This design was run with modified .lib files in place of the original ASAP7 PDK's. Gate delays, capacitances and power were changed (see the excerpt below), so these are not the results of the original ASAP7. The PDK's .lef, .gds and wire RC files are unchanged.

==> config.mk <==
export PLATFORM = asap7
export DESIGN_NAME = pdm_rx
export DESIGN_NICKNAME = d
export VERILOG_FILES = /design/src/rtl/pdm_pkg.sv /design/src/rtl/pdm_rx_cic_decimator.sv /design/src/rtl/pdm_rx.sv
export SDC_FILE = /design/constraint.sdc
export NUM_CORES = 1
export LEC_CHECK = 0
export ABC_AREA = 1
export BUFFER_PORTS_ARGS = -buffer_cell BUFx2_ASAP7_75t_R
export CORE_ASPECT_RATIO = 1.1
export CORE_MARGIN = 1.5
export CORE_UTILIZATION = 60
export CORNER = WC
export DETAILED_ROUTE_END_ITERATION = 10
export PLACE_DENSITY_LB_ADDON = 0.05
export SETUP_SLACK_MARGIN = 40.0
export SYNTH_ARGS = -nofsm -noshare
export SYNTH_HDL_FRONTEND = slang
export SYNTH_SLANG_ARGS = --single-unit
export WC_NLDM_LIB_FILES = /design/modified/asap7sc7p5t_AO_RVT_SS_nldm_211120.lib /design/modified/asap7sc7p5t_INVBUF_RVT_SS_nldm_220122.lib /design/modified/asap7sc7p5t_OA_RVT_SS_nldm_211120.lib /design/modified/asap7sc7p5t_SIMPLE_RVT_SS_nldm_211120.lib /design/modified/asap7sc7p5t_SEQ_RVT_SS_nldm_220123.lib
==> constraint.sdc <==
# times in ps, capacitances in fF
create_clock -name clk -period 290 [get_ports clk]
set_input_delay 14.5 -clock clk [delete_from_list [all_inputs] [get_ports clk]]
set_output_delay 14.5 -clock clk [all_outputs]
set_load 1 [all_outputs]
==> src/rtl/pdm_pkg.sv <==
// Shared definitions for the PDM audio paths (receiver and DAC).
//   CIC_ORDER   : number of integrator / comb stages in the CIC filters
//   cic_width() : internal CIC word width for a given log2 decimation ratio
//   sat_shift() : arithmetic right shift followed by saturation to out_w bits
package pdm_pkg;

  localparam int unsigned CIC_ORDER = 4;

  // Widest CIC word supported (DECIM_LOG2 = 8); sat_shift works at this width.
  localparam int unsigned SAT_W = CIC_ORDER * 8 + 2;
  typedef logic signed [SAT_W-1:0] sat_t;

  // Capture point within a pdm_clk period.
  typedef enum logic {
    CAP_LOW_END  = 1'b0,  // last cycle of the low phase, just before pdm_clk rises
    CAP_HIGH_END = 1'b1   // last cycle of the high phase, just before pdm_clk falls
  } cap_edge_e;

  function automatic int unsigned cic_width(input int unsigned decim_log2);
    return CIC_ORDER * decim_log2 + 2;
  endfunction

  // Result is sign-extended to SAT_W; callers keep the low out_w bits.
  function automatic sat_t sat_shift(input sat_t x, input int unsigned shift,
                                     input int unsigned out_w);
    sat_t s;
    sat_t hi;
    sat_t lo;
    s  = x >>> shift;
    hi = (sat_t'(1) <<< (out_w - 1)) - sat_t'(1);
    lo = ~hi;
    if (s > hi) return hi;
    if (s < lo) return lo;
    return s;
  endfunction

endpackage

==> src/rtl/pdm_rx_cic_decimator.sv <==
// 4th-order CIC decimator with pipelined combs and saturating output scaling.
//   clk, rst      : system clock, asynchronous active-low reset
//   enable        : low synchronously clears the filter (sample is held)
//   bit_valid     : one-cycle strobe, bit_in is a new PDM bit
//   bit_in        : PDM bit (1 -> +1, 0 -> -1)
//   sample        : signed PCM sample, updated only with sample_valid
//   sample_valid  : one-cycle strobe per R input bits
module cic_decimator
  import pdm_pkg::*;
#(
  parameter int unsigned DECIM_LOG2   = 6,
  parameter int unsigned OUTPUT_WIDTH = 16
) (
  input  logic                           clk,
  input  logic                           rst,
  input  logic                           enable,
  input  logic                           bit_valid,
  input  logic                           bit_in,
  output logic signed [OUTPUT_WIDTH-1:0] sample,
  output logic                           sample_valid
);

  localparam int unsigned W     = cic_width(DECIM_LOG2);
  localparam int unsigned SHIFT = CIC_ORDER * DECIM_LOG2 + 1 - OUTPUT_WIDTH;

  localparam logic signed [W-1:0] PLUS_ONE  = W'(1);
  localparam logic signed [W-1:0] MINUS_ONE = '1;

  logic signed [W-1:0]     integ   [CIC_ORDER];
  logic signed [W-1:0]     comb    [CIC_ORDER];
  logic signed [W-1:0]     delay   [CIC_ORDER];
  logic [CIC_ORDER-1:0]    comb_v;
  logic [DECIM_LOG2-1:0]   dec_cnt;
  logic                    tick;
  logic signed [W-1:0]     x_in;

  assign x_in = bit_in ? PLUS_ONE : MINUS_ONE;

  // Integrators and decimation counter, advancing once per input bit.
  always_ff @(posedge clk or negedge rst) begin
    if (!rst) begin
      for (int unsigned k = 0; k < CIC_ORDER; k++) integ[k] <= '0;
      dec_cnt <= '0;
      tick    <= 1'b0;
    end else if (!enable) begin
      for (int unsigned k = 0; k < CIC_ORDER; k++) integ[k] <= '0;
      dec_cnt <= '0;
      tick    <= 1'b0;
    end else begin
      tick <= 1'b0;
      if (bit_valid) begin
        integ[0] <= integ[0] + x_in;
        for (int unsigned k = 1; k < CIC_ORDER; k++) integ[k] <= integ[k] + integ[k-1];
        dec_cnt <= dec_cnt + 1'b1;
        // Counter wraps at R naturally; the all-ones value marks the R-th bit.
        tick    <= &dec_cnt;
      end
    end
  end

  // Comb pipeline: one stage per clk, each stage's history updated only when
  // its input carries a decimated value. Output register follows stage 4.
  always_ff @(posedge clk or negedge rst) begin
    if (!rst) begin
      for (int unsigned k = 0; k < CIC_ORDER; k++) begin
        comb[k]  <= '0;
        delay[k] <= '0;
      end
      comb_v       <= '0;
      sample       <= '0;
      sample_valid <= 1'b0;
    end else if (!enable) begin
      for (int unsigned k = 0; k < CIC_ORDER; k++) begin
        comb[k]  <= '0;
        delay[k] <= '0;
      end
      comb_v       <= '0;
      sample_valid <= 1'b0;
    end else begin
      comb_v <= {comb_v[CIC_ORDER-2:0], tick};
      if (tick) begin
        comb[0]  <= integ[CIC_ORDER-1] - delay[0];
        delay[0] <= integ[CIC_ORDER-1];
      end
      for (int unsigned k = 1; k < CIC_ORDER; k++) begin
        if (comb_v[k-1]) begin
          comb[k]  <= comb[k-1] - delay[k];
          delay[k] <= comb[k-1];
        end
      end
      sample_valid <= comb_v[CIC_ORDER-1];
      if (comb_v[CIC_ORDER-1])
        sample <= OUTPUT_WIDTH'(sat_shift(sat_t'(comb[CIC_ORDER-1]), SHIFT, OUTPUT_WIDTH));
    end
  end

endmodule

==> src/rtl/pdm_rx.sv <==
// PDM microphone receiver: bit-clock generation, input synchronizer, capture
// strobe, and a CIC decimator producing signed PCM samples.
//   clk, rst      : system clock, asynchronous active-low reset
//   enable        : run; low holds pdm_clk at 0 and clears the datapath
//   pdm_clk       : microphone bit clock (CLK_DIV clk cycles per period)
//   pdm_data      : microphone data, asynchronous to clk
//   sample        : signed PCM sample
//   sample_valid  : one-cycle strobe marking a new sample
module pdm_rx
  import pdm_pkg::*;
#(
  parameter int unsigned CLK_DIV      = 16,
  parameter int unsigned DECIM_LOG2   = 6,
  parameter int unsigned OUTPUT_WIDTH = 16,
  parameter int unsigned CHANNEL_EDGE = 0
) (
  input  logic                           clk,
  input  logic                           rst,
  input  logic                           enable,
  output logic                           pdm_clk,
  input  logic                           pdm_data,
  output logic signed [OUTPUT_WIDTH-1:0] sample,
  output logic                           sample_valid
);

  localparam int unsigned CW = $clog2(CLK_DIV);
  localparam logic [CW-1:0] LAST = CW'(CLK_DIV - 1);
  localparam logic [CW-1:0] HALF = CW'(CLK_DIV / 2);
  localparam cap_edge_e     EDGE = (CHANNEL_EDGE == 0) ? CAP_LOW_END : CAP_HIGH_END;
  localparam logic [CW-1:0] CAP  = (EDGE == CAP_LOW_END) ? LAST : CW'(CLK_DIV / 2 - 1);

  logic [CW-1:0] cnt;
  logic [CW-1:0] cnt_nxt;
  logic [1:0]    sync;
  logic          bit_valid;

  always_comb begin
    cnt_nxt = (cnt == LAST) ? '0 : cnt + CW'(1);
  end

  // pdm_clk is decoded from the next count so the register lines up with cnt.
  always_ff @(posedge clk or negedge rst) begin
    if (!rst) begin
      cnt     <= '0;
      pdm_clk <= 1'b0;
      sync    <= '0;
    end else begin
      sync <= {sync[0], pdm_data};
      if (!enable) begin
        cnt     <= '0;
        pdm_clk <= 1'b0;
      end else begin
        cnt     <= cnt_nxt;
        pdm_clk <= (cnt_nxt < HALF);
      end
    end
  end

  // The first integrator stage registers the synchronized bit on this strobe.
  assign bit_valid = enable && (cnt == CAP);

  cic_decimator #(
    .DECIM_LOG2  (DECIM_LOG2),
    .OUTPUT_WIDTH(OUTPUT_WIDTH)
  ) u_cic (
    .clk         (clk),
    .rst         (rst),
    .enable      (enable),
    .bit_valid   (bit_valid),
    .bit_in      (sync[1]),
    .sample      (sample),
    .sample_valid(sample_valid)
  );

endmodule

==> asap7_excerpts/config.mk <==
# From asap7/config.mk (excerpt)
# A value set with ?= is a default, which the design's own settings replace.
export DONT_USE_CELLS          = *x1p*_ASAP7* *xp*_ASAP7*
export DONT_USE_CELLS          += SDF* ICG*
export PLACE_DENSITY ?= 0.60
export MIN_ROUTING_LAYER       ?= M2
export MIN_CLK_ROUTING_LAYER   ?= M4
export MAX_ROUTING_LAYER       ?= M7
==> asap7_excerpts/tech.lef <==
# From asap7/lef/asap7_tech_1x_201209.lef (excerpt)
LAYER M2
  TYPE ROUTING ;
  DIRECTION HORIZONTAL ;
  WIDTH 0.018 ;
  PITCH 0.045 0.036 ;
END M2
LAYER M3
  TYPE ROUTING ;
  DIRECTION VERTICAL ;
  PITCH 0.036 ;
  WIDTH 0.018 ;
END M3
LAYER M4
  TYPE ROUTING ;
  DIRECTION HORIZONTAL ;
  PITCH 0.048 ;
  WIDTH 0.024 ;
END M4
LAYER M5
  TYPE ROUTING ;
  DIRECTION VERTICAL ;
  PITCH 0.048 ;
  WIDTH 0.024 ;
END M5
LAYER M6
  TYPE ROUTING ;
  DIRECTION HORIZONTAL ;
  PITCH 0.064 ;
  WIDTH 0.032 ;
END M6
LAYER M7
  TYPE ROUTING ;
  DIRECTION VERTICAL ;
  PITCH 0.064 ;
  WIDTH 0.032 ;
  TYPE ROUTING ;
  DIRECTION VERTICAL ;
END M7
# From asap7/lef/asap7sc7p5t_28_R_1x_220121a.lef (excerpt)
SITE asap7sc7p5t
  CLASS CORE ;
  SIZE 0.054 BY 0.270 ;
END asap7sc7p5t
==> asap7_excerpts/setRC.tcl <==
# From asap7/setRC.tcl (excerpt)
# Resistance in kohm and capacitance in fF, per um of wire. Final timing uses extracted values instead.
set_layer_rc -layer M2 -resistance 4.62311E-02 -capacitance 1.84542E-01
set_layer_rc -layer M3 -resistance 3.63251E-02 -capacitance 1.53955E-01
set_layer_rc -layer M4 -resistance 2.03083E-02 -capacitance 1.89434E-01
set_layer_rc -layer M5 -resistance 1.93005E-02 -capacitance 1.71593E-01
set_layer_rc -layer M6 -resistance 1.18619E-02 -capacitance 1.76146E-01
set_layer_rc -layer M7 -resistance 1.25311E-02 -capacitance 1.47030E-01
set_wire_rc -signal -resistance 3.23151E-02 -capacitance 1.73323E-01
set_wire_rc -clock -resistance 5.13971E-02 -capacitance 1.44549E-01
==> asap7_excerpts/modified/cells.lib <==
/* Modified .lib (not the original ASAP7 values) */
/* Excerpt of the modified library that the flow read. It holds, for a selection of cell families,
   the type with the most total area after synthesis of run 1. It also covers part of the worst
   setup path after layout of run 1. Some of that path's arcs have their delay table, with only the
   index points near the path's slews and loads. Of an arc's conditions, only those that set its
   delay on the path are kept. Further tables are examples, with their first few index points only.
   All files have the units and conditions of the first. Everything else is left out. */
/* /design/modified/asap7sc7p5t_AO_RVT_SS_nldm_211120.lib (modified) */
library (asap7sc7p5t_AO_RVT_SS_nldm_211120) {
  delay_model : table_lookup;
  capacitive_load_unit (1,ff);
  leakage_power_unit : "1pW";
  time_unit : "1ps";
  voltage_unit : "1V";
  input_threshold_pct_fall : 50;
  input_threshold_pct_rise : 50;
  nom_voltage : 0.63;
  output_threshold_pct_fall : 50;
  output_threshold_pct_rise : 50;
  slew_lower_threshold_pct_fall : 10;
  slew_lower_threshold_pct_rise : 10;
  slew_upper_threshold_pct_fall : 90;
  slew_upper_threshold_pct_rise : 90;
  lu_table_template (delay_template_7x7_x1) {
    variable_1 : input_net_transition;
    variable_2 : total_output_net_capacitance;
  }
  cell (AO22x1_ASAP7_75t_R) {
    area : 0.13122;
    leakage_power () {
      value : 1208.1;
    }
    pin (Y) {
      direction : output;
      function : "(A1 * A2) + (B1 * B2)";
      timing () {
        related_pin : "A1";
        timing_sense : positive_unate;
        timing_type : combinational;
        cell_rise (delay_template_7x7_x1) {
          index_1 ("5, 10, 20");
          index_2 ("0.72, 1.44");
          values ( \
            "26.9863, 32.0126", \
            "28.1872, 33.213", \
            "30.4776, 35.498" \
          );
        }
      }
    }
    pin (A1) {
      direction : input;
      capacitance : 0.312673;
    }
    pin (A2) {
      direction : input;
      capacitance : 0.342611;
    }
    pin (B1) {
      direction : input;
      capacitance : 0.332829;
    }
    pin (B2) {
      direction : input;
      capacitance : 0.355843;
    }
  }
}
/* /design/modified/asap7sc7p5t_INVBUF_RVT_SS_nldm_220122.lib (modified) */
library (asap7sc7p5t_INVBUF_RVT_SS_nldm_211120) {
  lu_table_template (delay_template_7x7_x1) {
    variable_1 : input_net_transition;
    variable_2 : total_output_net_capacitance;
  }
  cell (BUFx2_ASAP7_75t_R) {
    area : 0.0729;
    leakage_power () {
      value : 2093.35;
    }
    pin (Y) {
      direction : output;
      function : "A";
    }
    pin (A) {
      direction : input;
      capacitance : 0.622995;
    }
  }
  cell (BUFx6f_ASAP7_75t_R) {
    area : 0.1458;
    pin (Y) {
      direction : output;
      function : "A";
      timing () {
        related_pin : "A";
        timing_sense : positive_unate;
        timing_type : combinational;
        cell_rise (delay_template_7x7_x1) {
          index_1 ("20, 40");
          index_2 ("11.52, 23.04, 46.08");
          values ( \
            "25.5571, 34.4492, 51.9434", \
            "30.2198, 39.1057, 56.5823" \
          );
        }
      }
    }
    pin (A) {
      direction : input;
      capacitance : 1.37667;
    }
  }
  cell (INVx1_ASAP7_75t_R) {
    area : 0.04374;
    leakage_power () {
      value : 643.514;
    }
    pin (Y) {
      direction : output;
      function : "!A";
    }
    pin (A) {
      direction : input;
      capacitance : 0.532465;
    }
  }
  cell (INVx2_ASAP7_75t_R) {
    area : 0.05832;
    pin (Y) {
      direction : output;
      function : "!A";
      timing () {
        related_pin : "A";
        timing_sense : negative_unate;
        timing_type : combinational;
        cell_fall (delay_template_7x7_x1) {
          index_1 ("20, 40");
          index_2 ("1.44, 2.88, 5.76");
          values ( \
            "9.12168, 12.093, 17.1441", \
            "12.3029, 16.4395, 22.6873" \
          );
        }
      }
    }
    pin (A) {
      direction : input;
      capacitance : 1.02061;
    }
  }
}
/* /design/modified/asap7sc7p5t_OA_RVT_SS_nldm_211120.lib (modified) */
library (asap7sc7p5t_OA_RVT_SS_nldm_211120) {
  lu_table_template (delay_template_7x7_x1) {
    variable_1 : input_net_transition;
    variable_2 : total_output_net_capacitance;
  }
  power_lut_template (power_template_7x7_x1) {
    variable_1 : input_transition_time;
    variable_2 : total_output_net_capacitance;
  }
  cell (OAI21x1_ASAP7_75t_R) {
    area : 0.11664;
    leakage_power () {
      value : 1775.57;
    }
    pin (Y) {
      direction : output;
      function : "(!A1 * !A2) + (!B)";
      timing () {
        related_pin : "A1";
        timing_sense : negative_unate;
        timing_type : combinational;
        cell_rise (delay_template_7x7_x1) {
          index_1 ("5, 10, 20");
          index_2 ("2.88, 5.76");
          values ( \
            "14.2086, 23.1743", \
            "14.9214, 23.8695", \
            "16.418, 25.3849" \
          );
        }
      }
      internal_power () {
        related_pin : "B";
        when : "(!A1 * A2)";
        rise_power (power_template_7x7_x1) {
          index_1 ("5, 10, 20");
          index_2 ("0.72, 1.44, 2.88");
          values ( \
            "0.184822, 0.187135, 0.189164", \
            "0.181537, 0.183845, 0.187116", \
            "0.177107, 0.180215, 0.182395" \
          );
        }
      }
    }
    pin (A1) {
      direction : input;
      capacitance : 1.08993;
    }
    pin (A2) {
      direction : input;
      capacitance : 0.926829;
    }
    pin (B) {
      direction : input;
      capacitance : 1.23761;
    }
  }
}
/* /design/modified/asap7sc7p5t_SIMPLE_RVT_SS_nldm_211120.lib (modified) */
library (asap7sc7p5t_SIMPLE_RVT_SS_nldm_211120) {
  lu_table_template (delay_template_7x7_x1) {
    variable_1 : input_net_transition;
    variable_2 : total_output_net_capacitance;
  }
  power_lut_template (power_template_7x7_x1) {
    variable_1 : input_transition_time;
    variable_2 : total_output_net_capacitance;
  }
  cell (AND2x2_ASAP7_75t_R) {
    area : 0.08748;
    leakage_power () {
      value : 2371.38;
    }
    pin (Y) {
      direction : output;
      function : "(A * B)";
      timing () {
        related_pin : "A";
        timing_sense : positive_unate;
        timing_type : combinational;
        cell_rise (delay_template_7x7_x1) {
          index_1 ("5, 10");
          index_2 ("1.44, 2.88");
          values ( \
            "24.6485, 29.5908", \
            "25.8906, 30.8305" \
          );
        }
      }
    }
    pin (A) {
      direction : input;
      capacitance : 0.402746;
    }
    pin (B) {
      direction : input;
      capacitance : 0.441349;
    }
  }
  cell (FAx1_ASAP7_75t_R) {
    area : 0.20412;
    pin (CON) {
      direction : output;
      function : "(!A * !B) + (!A * !CI) + (!B * !CI)";
      timing () {
        related_pin : "B";
        timing_sense : negative_unate;
        timing_type : combinational;
        when : "(!A * CI)";
        cell_rise (delay_template_7x7_x1) {
          index_1 ("10, 20, 40, 80");
          index_2 ("1.44, 2.88, 5.76");
          values ( \
            "22.7387, 32.7734, 52.5907", \
            "24.215, 34.4426, 54.2182", \
            "27.4507, 37.5352, 57.4279", \
            "34.2505, 44.3125, 64.1029" \
          );
        }
      }
    }
    pin (SN) {
      direction : output;
      function : "(A * B * !CI) + (A * !B * CI) + (!A * B * CI) + (!A * !B * !CI)";
    }
    pin (A) {
      direction : input;
      capacitance : 1.37876;
    }
    pin (B) {
      direction : input;
      capacitance : 1.50861;
    }
    pin (CI) {
      direction : input;
      capacitance : 1.1448;
    }
  }
  cell (MAJx2_ASAP7_75t_R) {
    area : 0.13122;
    leakage_power () {
      value : 1964.17;
    }
    pin (Y) {
      direction : output;
      function : "(A * B) + (A * C) + (B * C)";
    }
    pin (A) {
      direction : input;
      capacitance : 0.455822;
    }
    pin (B) {
      direction : input;
      capacitance : 0.857909;
    }
    pin (C) {
      direction : input;
      capacitance : 0.723749;
    }
  }
  cell (NAND2x1_ASAP7_75t_R) {
    area : 0.08748;
    leakage_power () {
      value : 1193.28;
    }
    pin (Y) {
      direction : output;
      function : "(!A) + (!B)";
      timing () {
        related_pin : "B";
        timing_sense : negative_unate;
        timing_type : combinational;
        cell_rise (delay_template_7x7_x1) {
          index_1 ("10, 20, 40");
          index_2 ("0.72, 1.44");
          values ( \
            "7.81822, 10.5914", \
            "9.82688, 12.499", \
            "12.9391, 16.4571" \
          );
        }
      }
      internal_power () {
        related_pin : "B";
        rise_power (power_template_7x7_x1) {
          index_1 ("5, 10");
          index_2 ("0.72, 1.44, 2.88");
          values ( \
            "0.181156, 0.186822, 0.190944", \
            "0.173716, 0.180811, 0.185725" \
          );
        }
      }
    }
    pin (A) {
      direction : input;
      capacitance : 0.767666;
    }
    pin (B) {
      direction : input;
      capacitance : 0.767289;
    }
  }
  cell (NOR2x1_ASAP7_75t_R) {
    area : 0.08748;
    leakage_power () {
      value : 1176.7;
    }
    pin (Y) {
      direction : output;
      function : "(!A * !B)";
      timing () {
        related_pin : "A";
        timing_sense : negative_unate;
        timing_type : combinational;
        cell_rise (delay_template_7x7_x1) {
          index_1 ("5, 10");
          index_2 ("0.72, 1.44");
          values ( \
            "8.64571, 11.5288", \
            "9.65762, 12.5621" \
          );
        }
      }
    }
    pin (A) {
      direction : input;
      capacitance : 0.846185;
    }
    pin (B) {
      direction : input;
      capacitance : 0.860089;
    }
  }
  cell (OR2x2_ASAP7_75t_R) {
    area : 0.08748;
    leakage_power () {
      value : 1706.12;
    }
    pin (Y) {
      direction : output;
      function : "(A) + (B)";
      timing () {
        related_pin : "A";
        timing_sense : positive_unate;
        timing_type : combinational;
        cell_rise (delay_template_7x7_x1) {
          index_1 ("5, 10, 20");
          index_2 ("1.44, 2.88, 5.76");
          values ( \
            "13.7824, 16.5859, 21.66", \
            "14.7774, 17.5782, 22.6682", \
            "16.6625, 19.4561, 24.5339" \
          );
        }
      }
    }
    pin (A) {
      direction : input;
      capacitance : 0.449382;
    }
    pin (B) {
      direction : input;
      capacitance : 0.46248;
    }
  }
  cell (TIEHIx1_ASAP7_75t_R) {
    area : 0.04374;
    leakage_power () {
      value : 0.857675;
    }
    pin (H) {
      direction : output;
      function : "1";
    }
  }
  cell (XNOR2x2_ASAP7_75t_R) {
    area : 0.16038;
    leakage_power () {
      value : 2853.57;
    }
    pin (Y) {
      direction : output;
      function : "(A * B) + (!A * !B)";
      timing () {
        related_pin : "A";
        timing_sense : positive_unate;
        timing_type : combinational;
        when : "B";
        cell_rise (delay_template_7x7_x1) {
          index_1 ("5, 10");
          index_2 ("1.44, 2.88");
          values ( \
            "26.103, 30.9203", \
            "27.1863, 32.0053" \
          );
        }
      }
    }
    pin (A) {
      direction : input;
      capacitance : 0.974366;
    }
    pin (B) {
      direction : input;
      capacitance : 0.927494;
    }
  }
}
/* /design/modified/asap7sc7p5t_SEQ_RVT_SS_nldm_220123.lib (modified) */
library (asap7sc7p5t_SEQ_RVT_SS_nldm_220123) {
  lu_table_template (delay_template_7x7) {
    variable_1 : input_net_transition;
    variable_2 : total_output_net_capacitance;
  }
  power_lut_template (passive_power_template_7x1) {
    variable_1 : input_transition_time;
  }
  cell (DFFASRHQNx1_ASAP7_75t_R) {
    area : 0.37908;
    leakage_power () {
      value : 3443.78;
    }
    pin (QN) {
      direction : output;
      function : "IQN";
      timing () {
        related_pin : "CLK";
        timing_sense : non_unate;
        timing_type : rising_edge;
        cell_rise (delay_template_7x7) {
          index_1 ("5, 10, 20");
          index_2 ("0.72, 1.44, 2.88");
          values ( \
            "36.9514, 40.9355, 47.542", \
            "37.854, 41.8453, 48.4498", \
            "39.676, 43.6711, 50.2765" \
          );
        }
      }
    }
    pin (CLK) {
      direction : input;
      capacitance : 0.455681;
      internal_power () {
        when : "(!D * !RESETN * !SETN * !QN)";
        rise_power (passive_power_template_7x1) {
          index_1 ("5, 10, 20");
          values ( \
            "0.2059, 0.204375, 0.20196" \
          );
        }
      }
    }
    pin (D) {
      direction : input;
      capacitance : 0.554202;
    }
    pin (RESETN) {
      direction : input;
      capacitance : 0.739226;
    }
    pin (SETN) {
      direction : input;
      capacitance : 1.07773;
    }
    ff (IQN,IQNN) {
      clear : "!SETN";
      clocked_on : "CLK";
      next_state : "!D";
      preset : "!RESETN";
    }
  }
}
# results with the modified .lib
* After elaboration in Yosys (flattened, before gate mapping)
Cells that the tools add are included.
** Storage, ports and cells
- Register bits after elaboration :: 347
- Word-level logic and storage cells :: 75
- Input port bits :: 4
- Output and inout port bits :: 18
** Cells by class
- Reduce and logical (&&, ||, !) cells :: 3
- Add/sub/neg operators :: 10
- $lt $le $gt $ge :: 3
- Mux-type cells :: 33
- Equal/unequal tests :: 6
** Operators by type and width (count)
- $mux W104 :: 4
- $mux W26 :: 9
- $add A26 B26 Y26 :: 4
- $sub A26 B26 Y26 :: 4
- $mux W16 :: 4
- $gt A17 B16 Y1 const B :: 1
- $lt A17 B16 Y1 const B :: 1
- $mux W4 :: 3
- $mux W6 :: 2
- $mux W1 :: 11
- $ne A2 B1 Y1 const B :: 5
- $add A6 B1 Y6 const B :: 1
- $reduce_and A6 Y1 :: 1
- $add A4 B1 Y4 const B :: 1
- $eq A4 B4 Y1 const B :: 1
- $lt A4 B4 Y1 const B :: 1
- $reduce_and A2 Y1 :: 1
- $logic_and A1 B1 Y1 :: 1

* Longest topological paths before layout
Gate-level depths: netlist of run 1.
- Depth in word-level cells :: 9
- Depth in mapped cells :: 15
- Gate-level depth less buffers :: 14

* By module
A second synthesis of run 1 with hierarchy kept.
** Second synthesis, totals
- Cell total of the unflattened synthesis :: 4142
- Area, all modules :: 465.758 µm²
** By module, submodules not included
- cic_decimator :: cells each 4110, area an instance 460.728 µm², instances 1, sequential area each 125.475 µm²
- pdm_rx :: cells each 32, area an instance 5.030 µm², instances 1, sequential area each 2.654 µm²

* Worst setup path after synthesis of run 1
No wires, ideal clock.
- Kind :: register to register
- Start point :: register sync[1]
- End point :: register u_cic.integ[100] (netlist name)
- Path slack :: 28.4 ps
- Arrival time :: 245.4 ps
- Clock period less this slack :: 261.6 ps
- Data required time :: 273.7 ps
- Buffers on the path :: 1
- Library setup time :: 16.3 ps
- Stages on the path, launching flop included :: 14
- Cell sequence :: DFFASRHQNx1 INVx5 BUFx4f FAx1 OAI21x1 OAI21x1 INVx2 OAI21x1 INVx1 OAI21x1 NAND2x1 NAND2x1 OAI21x1 OAI21x1
** On the way
- Cells in the longest elaborated chain, start to end :: 4
** Ends and longest elaborated chain
- from (decl) :: line pdm_rx.sv:34 : logic [1:0] sync;
- from (signal assigned) :: line pdm_rx.sv:48 : sync <= {sync[0], pdm_data};
- $mux W26 :: line pdm_rx_cic_decimator.sv:37 : assign x_in = bit_in ? PLUS_ONE : MINUS_ONE;
- $add A26 B26 Y26 :: line pdm_rx_cic_decimator.sv:52 : integ[0] <= integ[0] + x_in;
- $mux W104 :: line pdm_rx_cic_decimator.sv:51 : if (bit_valid) begin
- $mux W104 :: line pdm_rx_cic_decimator.sv:45 : end else if (!enable) begin
- to (decl) :: line pdm_rx_cic_decimator.sv:29 : logic signed [W-1:0] integ [CIC_ORDER];
Every way passes these cells. The select of a mux whose other input is x is not followed.
A chain may end at the register's enable or synchronous reset.

* Final worst setup path of run 1
Same ends and word-level chain as after synthesis.

* Use of the excerpt's cells after synthesis of run 1
** Cells by type
- DFFASRHQNx1 :: count 338, area 128.129 µm²
- NAND2x1 :: count 995, area 87.043 µm²
- OAI21x1 :: count 559, area 65.202 µm²
- NOR2x1 :: count 473, area 41.378 µm²
- INVx1 :: count 877, area 38.360 µm²
- AO22x1 :: count 125, area 16.402 µm²
- MAJx2 :: count 71, area 9.317 µm²
- OR2x2 :: count 72, area 6.299 µm²
- BUFx2 :: count 67, area 4.884 µm²
- XNOR2x2 :: count 26, area 4.170 µm²
- AND2x2 :: count 26, area 2.274 µm²
- FAx1 :: count 7, area 1.429 µm²
- INVx2 :: count 8, area 0.467 µm²
- BUFx6f :: count 1, area 0.146 µm²
- TIEHIx1 :: count 1, area 0.044 µm²
- types not in the excerpt (19) :: count 477, area 58.014 µm²
- total :: count 4123, area 463.557 µm²

* Worst setup path after layout of run 1, arc by arc
Extracted parasitics: loads include the wires, and delays are computed at the effective capacitance, not at the whole load.
** Launch
- Kind :: register to register
- Clock arrival at the launching flip-flop :: 93.4 ps
** Arc by arc
- DFFASRHQNx1 :: arc CLK->QN, edge in and out rise->rise, wire delay to the input 0.0 ps, input transition 17.1 ps, load capacitance 1.43 fF, cell delay 43.0 ps, output arrival 136.4 ps
- BUFx6f :: arc A->Y, edge in and out rise->rise, wire delay to the input 0.1 ps, input transition 20.2 ps, load capacitance 18.11 fF, cell delay 29.9 ps, output arrival 166.5 ps
- INVx11 :: arc A->Y, edge in and out rise->fall, wire delay to the input 1.3 ps, input transition 36.4 ps, load capacitance 15.09 fF, cell delay 13.3 ps, output arrival 181.1 ps
- FAx1 :: arc B->CON, edge in and out fall->rise, wire delay to the input 6.1 ps, input transition 27.1 ps, load capacitance 1.80 fF, cell delay 27.9 ps, output arrival 215.0 ps
- OAI21x1 :: arc B->Y, edge in and out rise->fall, wire delay to the input 0.1 ps, input transition 44.3 ps, load capacitance 1.55 fF, cell delay 13.2 ps, output arrival 228.3 ps
- OAI21x1 :: arc A1->Y, edge in and out fall->rise, wire delay to the input 0.1 ps, input transition 14.2 ps, load capacitance 3.88 fF, cell delay 18.5 ps, output arrival 246.9 ps
- INVx2 :: arc A->Y, edge in and out rise->fall, wire delay to the input 0.6 ps, input transition 32.9 ps, load capacitance 1.02 fF, cell delay 10.1 ps, output arrival 257.6 ps
- OAI21x1 :: arc A2->Y, edge in and out fall->rise, wire delay to the input 0.1 ps, input transition 9.5 ps, load capacitance 3.34 fF, cell delay 16.0 ps, output arrival 273.7 ps
- INVx1 :: arc A->Y, edge in and out rise->fall, wire delay to the input 0.4 ps, input transition 29.0 ps, load capacitance 1.15 fF, cell delay 13.1 ps, output arrival 287.2 ps
- OAI21x1 :: arc A2->Y, edge in and out fall->rise, wire delay to the input 0.1 ps, input transition 13.7 ps, load capacitance 2.86 fF, cell delay 15.1 ps, output arrival 302.3 ps
- NAND2x1 :: arc B->Y, edge in and out rise->fall, wire delay to the input 0.3 ps, input transition 25.5 ps, load capacitance 1.75 fF, cell delay 11.3 ps, output arrival 314.0 ps
- NAND2x1 :: arc B->Y, edge in and out fall->rise, wire delay to the input 0.1 ps, input transition 13.5 ps, load capacitance 1.11 fF, cell delay 9.9 ps, output arrival 324.0 ps
- OAI21x1 :: arc A2->Y, edge in and out rise->fall, wire delay to the input 0.1 ps, input transition 14.8 ps, load capacitance 1.05 fF, cell delay 7.4 ps, output arrival 331.5 ps
- OAI21x1 :: arc A2->Y, edge in and out fall->rise, wire delay to the input 0.1 ps, input transition 12.4 ps, load capacitance 0.79 fF, cell delay 8.5 ps, output arrival 340.1 ps
** At the end point
- Arrival time :: 340.2 ps
- Data required time :: 367.6 ps
- Path slack :: 27.4 ps

# results with the modified .lib
==> impl_results.md, run 1 <==
- Synth Flop Type: DFFASRHQNx1
- Setup_tns: 0 ps
- Total track usage: about an eighth
- Final WL: 9680 um
- Number of fill cells: between 4000 and 5000
- Flops & latches, synth: roughly 340
- Cells after Synth: 4123
- Skew final: around 12 ps
- Vias in the first global route: approximately 31000
- Final worst setup slack: 27.4 ps
- Worst rel slew slack: approximately half
- Area occupied by multi-input gates: around 290 sq um
- Sequential-to-total area share from yosys stat: 27.6%
- Cell Count Post-Placement: 4737
- Clock sinks: 338
- Die ar.: 949 sq um
- Antenna cells: 0
- Nets: between 4000 and 5000
- Ys async rst share: 100%
- PortBufs: 21
- Starting Density: around three fifths
- # DRC: 0
- Final ANT Viol Nets: 0
- RSZ-0062 raised after global routing: true
- Status: finished, final reports clean
- Grt total ovfl: 0
- CTS tree: done
- Setup violators final: 0
- Avg WL per Cell: between 1.5 and 2 um
- Worst VDD drop: about 5.2 mV
- Crit Path Max Fanout: 14
- Wire length of the first global-routing pass: 15300 um
- CP startpoint kind: flop
- Num ports: 22
- 1st-pass router iterations: 4
- Worst endpoint required time: between 300 and 400 ps
- Core region area: ~760 sq um
- Most frequent cells in the layout: NAND2x1, INVx1, OAI21x1
- Final hold vios: 0
- Die X: 29.5 um
- Share of post-route cells with drive strength above 1: around a fifth
- Rows: 107
- Clock Latency Late Sink: 95 ps
- Post-route insts no fill: around 5000
- Minimum clock period: roughly 260 ps
- Hpwl dp: about 7600 um
- Pin count of the biggest net entering global routing: 68
- Longest Clk Path Bufs: 3
- CTS buffer count: 20
- Ys Warns: 1
- Critical path class: flop to flop
- Worst slew pin tran: roughly 150 ps
- Crit path DAT: between 300 and 400 ps
- Die Ht: 32.2 um
- Clock transition at path regs: ~17 ps
- Drt first-iter violations: around 340
- Most common cell after layout, fill and taps aside: NAND2x1
- Max-cap violations: 0
- Routed via count: roughly 35000
- Unique cell type count in the Yosys netlist: 34
- Max Fclk: approximately 3800 MHz
- Layout area overhead: 13.2%
- Sequential Area: roughly 130 sq um
- GPL Wtd Cong: a little under 0.6
- Cell Area, Synth: between 400 and 500 sq um
- Slew Viols, Final: 0
- HP Class: input pin to asynchronous set/reset pin
- Post-Place Setup Slack: between 15 and 20 ps
- Leak: 6640 nW
- Number of vias per cell: 6.87
- Mean Syn Cell Area: about 0.11 sq um
- CTS root buf: BUFx8
- H-tree depth: 1
- Tcrit/Tclk final: 90.6%
- CP endpoint kind: flop
- PD cells: about 3000 nW/um^2
-- metal layers --
metal,wire length (um),global-route usage (%)
M3,5400,28.0
M4,671,0.917
M2,3520,27.9
M5,87,0.898
M7,0,0
M6,0,0
-- layout make-up --
type / instances / area share [%]
tap: 268 / 1.49
multi-input combinational: 2814 / 56.2
clock inverter: 6 / 0.247
timing repair buffer: 342 / 5.61
inverter: 886 / 7.74
clock buffer: 29 / 1.49
timing repair inverter: 1 / 0.0222
sequential: 338 / 24.4
tie: 338 / 2.82
-- sequential cells by signal, summed over array words and instances (netlist names) --
name and count:
cnt 4, pdm_clk 1, sync 2, u_cic.comb 95
u_cic.comb_v 4, u_cic.dec_cnt 6, u_cic.delay 104, u_cic.integ 104
u_cic.sample 16, u_cic.sample_valid 1, u_cic.tick 1
-- worst max-delay path, cell delays in order, from the launching register on --
cell and delay [ps]:
DFFASRHQNx1 43, BUFx6f 30, INVx11 13, FAx1 28, OAI21x1 13, OAI21x1 18
INVx2 10, OAI21x1 16, INVx1 13, OAI21x1 15, NAND2x1 11, NAND2x1 10
OAI21x1 7, OAI21x1 9
-- repair_timing --
item | 4_1_cts | 5_1_grt
hold buffers | 13 | 0
setup endpoints to repair | 76 | 112
setup buffers | 83 | 151
hold endpoints to repair | 120 | 0
cloned | 1 | 2
pin swaps | 26 | 89
-- power by group --
part	switching (W)	internal [W]	leakage (nW)
clock	0.000427	0.000451	199
sequential	0.00000116	0.000575	523
combinational	0.000102	0.0000312	5910
total	0.000530	0.00106	6640
-- cells in the mapped netlist, drive strengths merged, types with 15 or more instances --
cell type	n	area (sq um)
NAND2	1009	89.1
NOR3	29	4.65
OR2	72	6.30
AOI21	59	6.88
MAJ	71	9.32
XOR2	24	3.86
AO22	125	16.4
AO32	15	1.75
OAI22	104	15.2
DFFASRHQN	338	128
OAI21	559	65.2
AND2	26	2.27
XNOR2	30	4.87
BUF	84	7.01
INV	886	38.9
NOR2	475	41.7
AO21	72	6.30
OA21	86	8.78
OR3	30	2.62
-- final timing paths --
kind                          from               end  slack, ps  cells after the start
max                        sync[1]  u_cic.integ[100]         27                     13
min                            rst   u_cic.integ[20]         11                      5
max reg2reg                sync[1]  u_cic.integ[100]         27                     13
min reg2reg                sync[0]           sync[1]         33                      1
max in group asynchronous      rst    u_cic.comb[55]        213                      5
min in group clk            enable            cnt[2]         14                      5
-- metrics by stage --
stage | cell area [sq um] | power (W) | utilization, % | hold slack, ps
final | 525 | 0.00159 | 68.6 | 11.4
after global placement | 488 | 0.000708 | 63.8 | 22.4
after CTS | 507 | 0.00160 | 66.3 | 4.14
after global routing | 525 | 0.00164 | 68.6 | 8.93
after floorplan | 478 | 0.000673 | - | 0.659
after detailed placement | 488 | 0.000709 | 63.8 | 22.6
-- cells by family (layout without fill, tap and decap cells) --
family	after synthesis	count (layout)	share of synthesized area [%]
XOR/XNOR	54	54	1.88
flip-flops	338	338	27.6
AO/OA/AOI/OAI	1026	1026	26.1
buffers and inverters	970	1264	9.91
adder cells (fa/ha/maj)	78	78	2.32
other	1	338	0.00944
AND/OR/NAND/NOR	1656	1656	32.1
No activity file was read; power rests on OpenSTA's default activity.
==> run 2, diff against run 1 <==
Settings changed: CORE_UTILIZATION 60 to 59, SLEW_MARGIN set to 25.
Clock period 290 ps to 240 ps, I/O delays scaled along.
# results with the modified .lib
==> run 2 against run 1 <==
  * The run now ends with setup timing unresolved
  * Critical path depth is 3 lower
  * Sequential share of layout area is 1.6 points lower
  * Final area rose by 7.0%
  * Combinational power is 20% higher
  * Worst setup slack lost 48 ps
==> impl_results.md, run 2 (synthesized netlist as in run 1, its figures left out) <==
- Status: complete, but fails checks
- Failing checks: setup timing
- Final hold vios: 0 (unchanged)
- Most common cell after layout, fill and taps aside: NAND2x1
- Max-cap violations: 0 (unchanged)
- # DRC: 0 (unchanged)
- Tcrit/Tclk final: 109% (+18 points)
- Grt total ovfl: 0 (unchanged)
- Wl on M2: 3580 um (+1.7%)
- Most frequent cells in the layout: NAND2x1, INVx1, OAI21x1
- Core region area: 778 sq um (+1.8%)
- RSZ-0062 raised after global routing: true
- Drt first-iter violations: 435 (+27%)
- Worst rel slew slack: 19.2% (-33 points)
- Longest Clk Path Bufs: 3 (unchanged)
- CTS root buf: BUFx8
- Top Metal Used: M6
- Total track usage: 12.1% (about the same)
- HP Class: input pin to flop
- Crit path DAT: 342 ps (+2 ps)
- Final WL: 9930 um (+2.6%)
- Clock Latency Late Sink: 96 ps (about the same)
- Regs by FF count: u_cic.delay: 104 flops, u_cic.integ: 104 flops, u_cic.comb: 95 flops
- Post-route insts no fill: 5261 (+4.8%)
- Die X: 29.7 um (+0.76%)
- Leak: 7740 nW (+17%)
- 1st-pass router iterations: 4 (unchanged)
- Slew Viols, Final: 0 (unchanged)
- H-tree depth: 1 (unchanged)
- Final worst setup slack: -20.6 ps (-47.9 ps)
- PD cells: 3460 nW/um^2 (+14%)
- PortBufs: 21 (unchanged)
- Layout area overhead: 21.1%
- Worst VDD drop: 6.73 mV (+28%)
- CTS tree: done
- Area occupied by multi-input gates: 307 sq um (+4.4%)
- Antenna cells: 0 (unchanged)
- Number of vias per cell: 6.73 (-2.0%)
- Cell Count Post-Placement: 4901 (+3.5%)
- Rows: 108 (+0.93%)
- Final ANT Viol Nets: 0 (unchanged)
- Worst endpoint required time: 321 ps (-46 ps)
- Skew final: 12.0 ps (-0.343 ps)
- CP startpoint kind: flop
- Wire length of the first global-routing pass: 15600 um (+1.7%)
- Share of post-route cells with drive strength above 1: 31.2% (+12 points)
- Avg WL per Cell: 1.89 um (-2.1%)
- Total power: 0.00194 W (+22%)
- M4 wire len: 648 um (-3.4%)
- CP endpoint kind: flop
- Max Fclk: 3840 MHz (+0.80%)
- Vias in the first global route: 32100 (+3.0%)
- Nets: 4988 (+5.0%)
- Num ports: 22 (unchanged)
- Starting Density: 59.6% (-1.0 points)
- Setup violators final: 38 (+38)
- CTS buffer count: 20 (unchanged)
- Critical path class: flop to flop
- Number of fill cells: 4501 (-2.5%)
- Slack of the worst reg-to-reg path: -21 ps (-48 ps)
- Pin count of the biggest net entering global routing: 85 (+25%)
- Clock transition at path regs: 19 ps (+2 ps)
- Die ar.: 963 sq um (+1.5%)
- Minimum clock period: 261 ps (-2.07 ps)
- Crit Path Max Fanout: 7 (-7)
- Die Ht: 32.4 um (+0.77%)
- Hpwl dp: 7850 um (+2.8%)
- Worst slew pin tran: 259 ps (+104 ps)
- Sequential Area: 128 sq um (unchanged)
- GPL Wtd Cong: 0.591 (+0.96%)
- M3 WL: 5600 um (+3.7%)
- Routed via count: 35400 (+2.6%)
- Clock sinks: 338 (unchanged)
run 2: layer usage:
layer,GRT usage (%),up-vias
M1,-,14200
M2,27.4,19800
M3,28.5,1374
M4,0.821,86
M5,0.978,2
M6,0,0
M7,0,-
run 2: area by class of cell:
class | count | share of cell area, %
clock buffer | 28 | 1.41
clock inverter | 7 | 0.283
inverter | 886 | 7.79
multi-input combinational | 2814 | 54.8
sequential | 338 | 22.8
tap | 271 | 1.41
tie | 338 | 2.63
timing repair buffer | 578 | 8.85
timing repair inverter | 1 | 0.0130
run 2: final timing paths:
kind | endpoint | from | cells past startpoint
max reg2reg | u_cic.integ[95] | sync[1] | 10
min reg2reg | sync[1] | sync[0] | 1
min in group asynchronous | u_cic.sample[13] | rst | 6
max in group asynchronous | u_cic.delay[66] | rst | 8
max | u_cic.integ[95] | sync[1] | 10
min | u_cic.dec_cnt[5] | enable | 6
run 2: stage by stage:
stage               utilization [%]  cell area [sq um]  setup TNS, ps  setup slack, ps  hold slack (ps)
finish                         72.2                561           -274            -20.6             4.81
global route                   72.2                561           -573            -29.7             5.52
CTS                            69.4                540           -207            -14.8             2.51
detailed placement             65.3                508           -352            -26.7             21.1
global placement               65.3                508           -298            -24.4             19.9
floorplan                         -                486           -158            -15.9            -1.84
run 2: timing repair:
action,in CTS,in global routing
gates resized for setup,223,234
gates cloned,1,7
hold buffers,12,2
setup buffers,155,148
pin swaps,304,324
hold endpoints to repair,358,19
setup endpoints to repair,190,266
run 2: where the power goes:
part | total (W) | internal (W) | switching, W
sequential | 0.000697 | 0.000695 | 0.00000145
combinational | 0.000167 | 0.0000394 | 0.000121
clock | 0.00108 | 0.000556 | 0.000525
run 2: critical path: stages, from the launching register on:
cell and delay [ps]:
DFFASRHQNx1 50, BUFx6f 28, XOR2x2 52, INVx2 15, NAND3x1 21, OR2x2 19
INVx1 8, NAND2x1 8, NAND2x1 9, AND2x2 25, OAI21x1 8
==> run 3, diff against run 2 <==
Settings changed: CORE_ASPECT_RATIO 1.1 to 1.5.
# results with the modified .lib
==> run 3 against run 2 <==
  * The flow still finishes with violations (setup timing)
  * Register-to-register slack lost 4 ps
  * Clock-buffer cell count fell by 3
  * Non-clock buffer count increased by 122
  * Sequential power barely moved
  * Final area increased by 2.2%
  * Critical path depth stayed put
  * Worst setup slack got worse by 4.2 ps
  * Global-route usage rose by 0.98 points
  * Critical path type unchanged
  * Largest power group unchanged
==> impl_results.md, run 3 (synthesized netlist as in run 1, its figures left out) <==
- Status: complete, but fails checks
- Failing checks: setup timing
- Clock sinks: 338 (unchanged)
- CTS buffer count: 18 (-10%)
- Antenna cells: 0 (unchanged)
- Regs by FF count: u_cic.delay: 104 flops, u_cic.integ: 104 flops, u_cic.comb: 95 flops
- Pin count of the biggest net entering global routing: 44 (-48%)
- Final WL: 10700 um (+7.4%)
- Slack of the worst reg-to-reg path: -25 ps (-4 ps)
- Max Fclk: 3780 MHz (-1.6%)
- Starting Density: 59.7% (+0.060 points)
- Vias in the first global route: 33900 (+5.5%)
- Clock Latency Late Sink: 99 ps (+3 ps)
- Share of post-route cells with drive strength above 1: 33.7% (+2.5 points)
- Slew Viols, Final: 0 (unchanged)
- Final hold vios: 0 (unchanged)
- Grt total ovfl: 0 (unchanged)
- CTS tree: done
- CP startpoint kind: flop
- GPL Wtd Cong: 0.604 (+2.1%)
- Reg2reg start: sync[1]
- Drt first-iter violations: 421 (-3.2%)
- Number of fill cells: 4538 (+0.82%)
- Hold Path End: sync[0]
- Wire length of the first global-routing pass: 16600 um (+6.5%)
- Layout area overhead: 23.7%
- Final worst setup slack: -24.7 ps (-4.15 ps)
- Crit path DAT: 342 ps (about the same)
- Die X: 25.9 um (-13%)
- Switching pwr: 0.000641 W (-0.93%)
- R2R Path End: u_cic.integ[95]
- Setup violators final: 68 (+79%)
- Hold path startpoint: pdm_data
- Hpwl dp: 8430 um (+7.5%)
- Skew final: 15.5 ps (+3.50 ps)
- Worst VDD drop: 4.12 mV (-39%)
- Final ANT Viol Nets: 0 (unchanged)
- Die Ht: 37.3 um (+15%)
- Total track usage: 13.0% (+0.98 points)
- RSZ-0062 raised after global routing: true
- Most frequent cells in the layout: NAND2x1, INVx1, OAI21x1
- Rows: 126 (+17%)
- Die ar.: 966 sq um (+0.34%)
- Core region area: 777 sq um (-0.10%)
- CP endpoint kind: flop
- Routed via count: 36100 (+2.0%)
- Number of vias per cell: 6.74 (+0.10%)
- Switching portion of total power: 34.4% (+1.2 points)
- Worst endpoint required time: 318 ps (-4 ps)
- Total power: 0.00186 W (-4.3%)
- Clock Power Share: 53.0% (-2.6 points)
- H-tree depth: 1 (unchanged)
- PD cells: 3240 nW/um^2 (-6.4%)
- Reg power frac: 37.4% (+1.6 points)
- 1st-pass router iterations: 4 (unchanged)
- Avg WL per Cell: 1.99 um (+5.4%)
- Leak: 8140 nW (+5.2%)
- Max-cap violations: 0 (unchanged)
- Min-Delay Path Depth: 6 (unchanged)
- Worst slew pin tran: 139 ps (-120 ps)
- Final hold slack: 6.85 ps (+2.04 ps)
- Nets: 5109 (+2.4%)
- Crit Path Max Fanout: 7 (unchanged)
- CTS root buf: BUFx8
- PortBufs: 21 (unchanged)
- Most common cell after layout, fill and taps aside: NAND2x1
- Longest Clk Path Bufs: 3 (unchanged)
- Clock transition at path regs: 21 ps (about the same)
- Minimum clock period: 265 ps (+4.15 ps)
- P_int: 0.00121 W (-6.1%)
- Worst rel slew slack: 56.6% (+37 points)
- # DRC: 0 (unchanged)
- Gate power share: 9.6% (+1.0 points)
- Critical path class: flop to flop
- FF-to-FF path depth: 10 (unchanged)
- Num ports: 22 (unchanged)
- Tcrit/Tclk final: 110% (+1.7 points)
- HP Class: input pin to flop
-- run 3: cell count changes in the layout (fill, tap and decap cells not counted), sizes merged --
cell,before,now
BUF,606,725
CKINVDC,4,3
INV,890,892
-- run 3: layout make-up --
type	count	area (sq um)	area share, %
Clock inverter	7	1.39	0.242
Inverter	886	43.8	7.63
Tap cell	252	7.35	1.28
Multi-Input combinational cell	2814	310	54.0
Timing Repair Buffer	700	61.5	10.7
Timing Repair inverter	2	0.233	0.0407
Clock buffer	25	6.74	1.17
Sequential cell	338	128	22.3
Tie cell	338	14.8	2.58
-- run 3: how the worst max path moves through the flow --
stage / startpoint / end / slack (ps) / cells after the start
4_1_cts: sync[1] / u_cic.integ[95] / -20 / 12
2_1_floorplan: sync[1] / u_cic.integ[90] / -16 / 12
5_1_grt: sync[1] / u_cic.integ[95] / -33 / 10
6_report: sync[1] / u_cic.integ[95] / -25 / 10
3_3_place_gp: sync[1] / u_cic.integ[101] / -16 / 11
3_5_place_dp: sync[1] / u_cic.integ[101] / -19 / 11
-- run 3: what timing repair did --
item | in CTS | in global routing
cloned | 1 | 9
setup endpoints to repair | 185 | 218
pin swaps | 400 | 295
setup buffers | 214 | 112
hold buffers | 13 | 0
endpoints found under the hold margin | 198 | 0
-- run 3: routing by layer --
| layer | GRT usage (%) | vias up | routed length [um] |
|---|---|---|---|
| M1 | - | 14400 | - |
| M2 | 24.5 | 20300 | 3190 |
| M3 | 34.4 | 1327 | 6640 |
| M4 | 0.736 | 134 | 573 |
| M5 | 2.00 | 0 | 268 |
| M6 | 0 | 0 | 0 |
| M7 | 0 | - | 0 |
-- run 3: power groups by stage --
stage | Clock, W | Combinational [W] | Sequential, W
after global routing | 0.00103 | 0.000189 | 0.000695
after floorplan | 0 | 0.000103 | 0.000711
after global placement | 0 | 0.000157 | 0.000711
after CTS | 0.000993 | 0.000168 | 0.000697
final | 0.000986 | 0.000178 | 0.000696
after detailed placement | 0 | 0.000158 | 0.000711
-- run 3: per-stage QoR --
step | worst slack, ps | area (sq um) | util (%) | std cells | setup TNS (ps)
after CTS | -19.6 | 555 | 71.4 | 5241 | -348
after detailed placement | -19.2 | 516 | 66.3 | 4981 | -220
after floorplan | -15.9 | 486 | - | 4460 | -158
final | -24.7 | 574 | 73.8 | 5362 | -496
after global placement | -16.5 | 516 | 66.3 | 4981 | -146
after global routing | -32.9 | 574 | 73.8 | 5362 | -1183
-- run 3: worst max-delay path, stage by stage (launching register included) --
cell,delay [ps]
DFFASRHQNx1,50
BUFx6f,28
XOR2x2,51
INVx2,15
NAND3x1,22
OR2x2,19
INVx1,7
NAND2x1,8
NAND2x1,9
AND2x2,26
OAI21x1,8
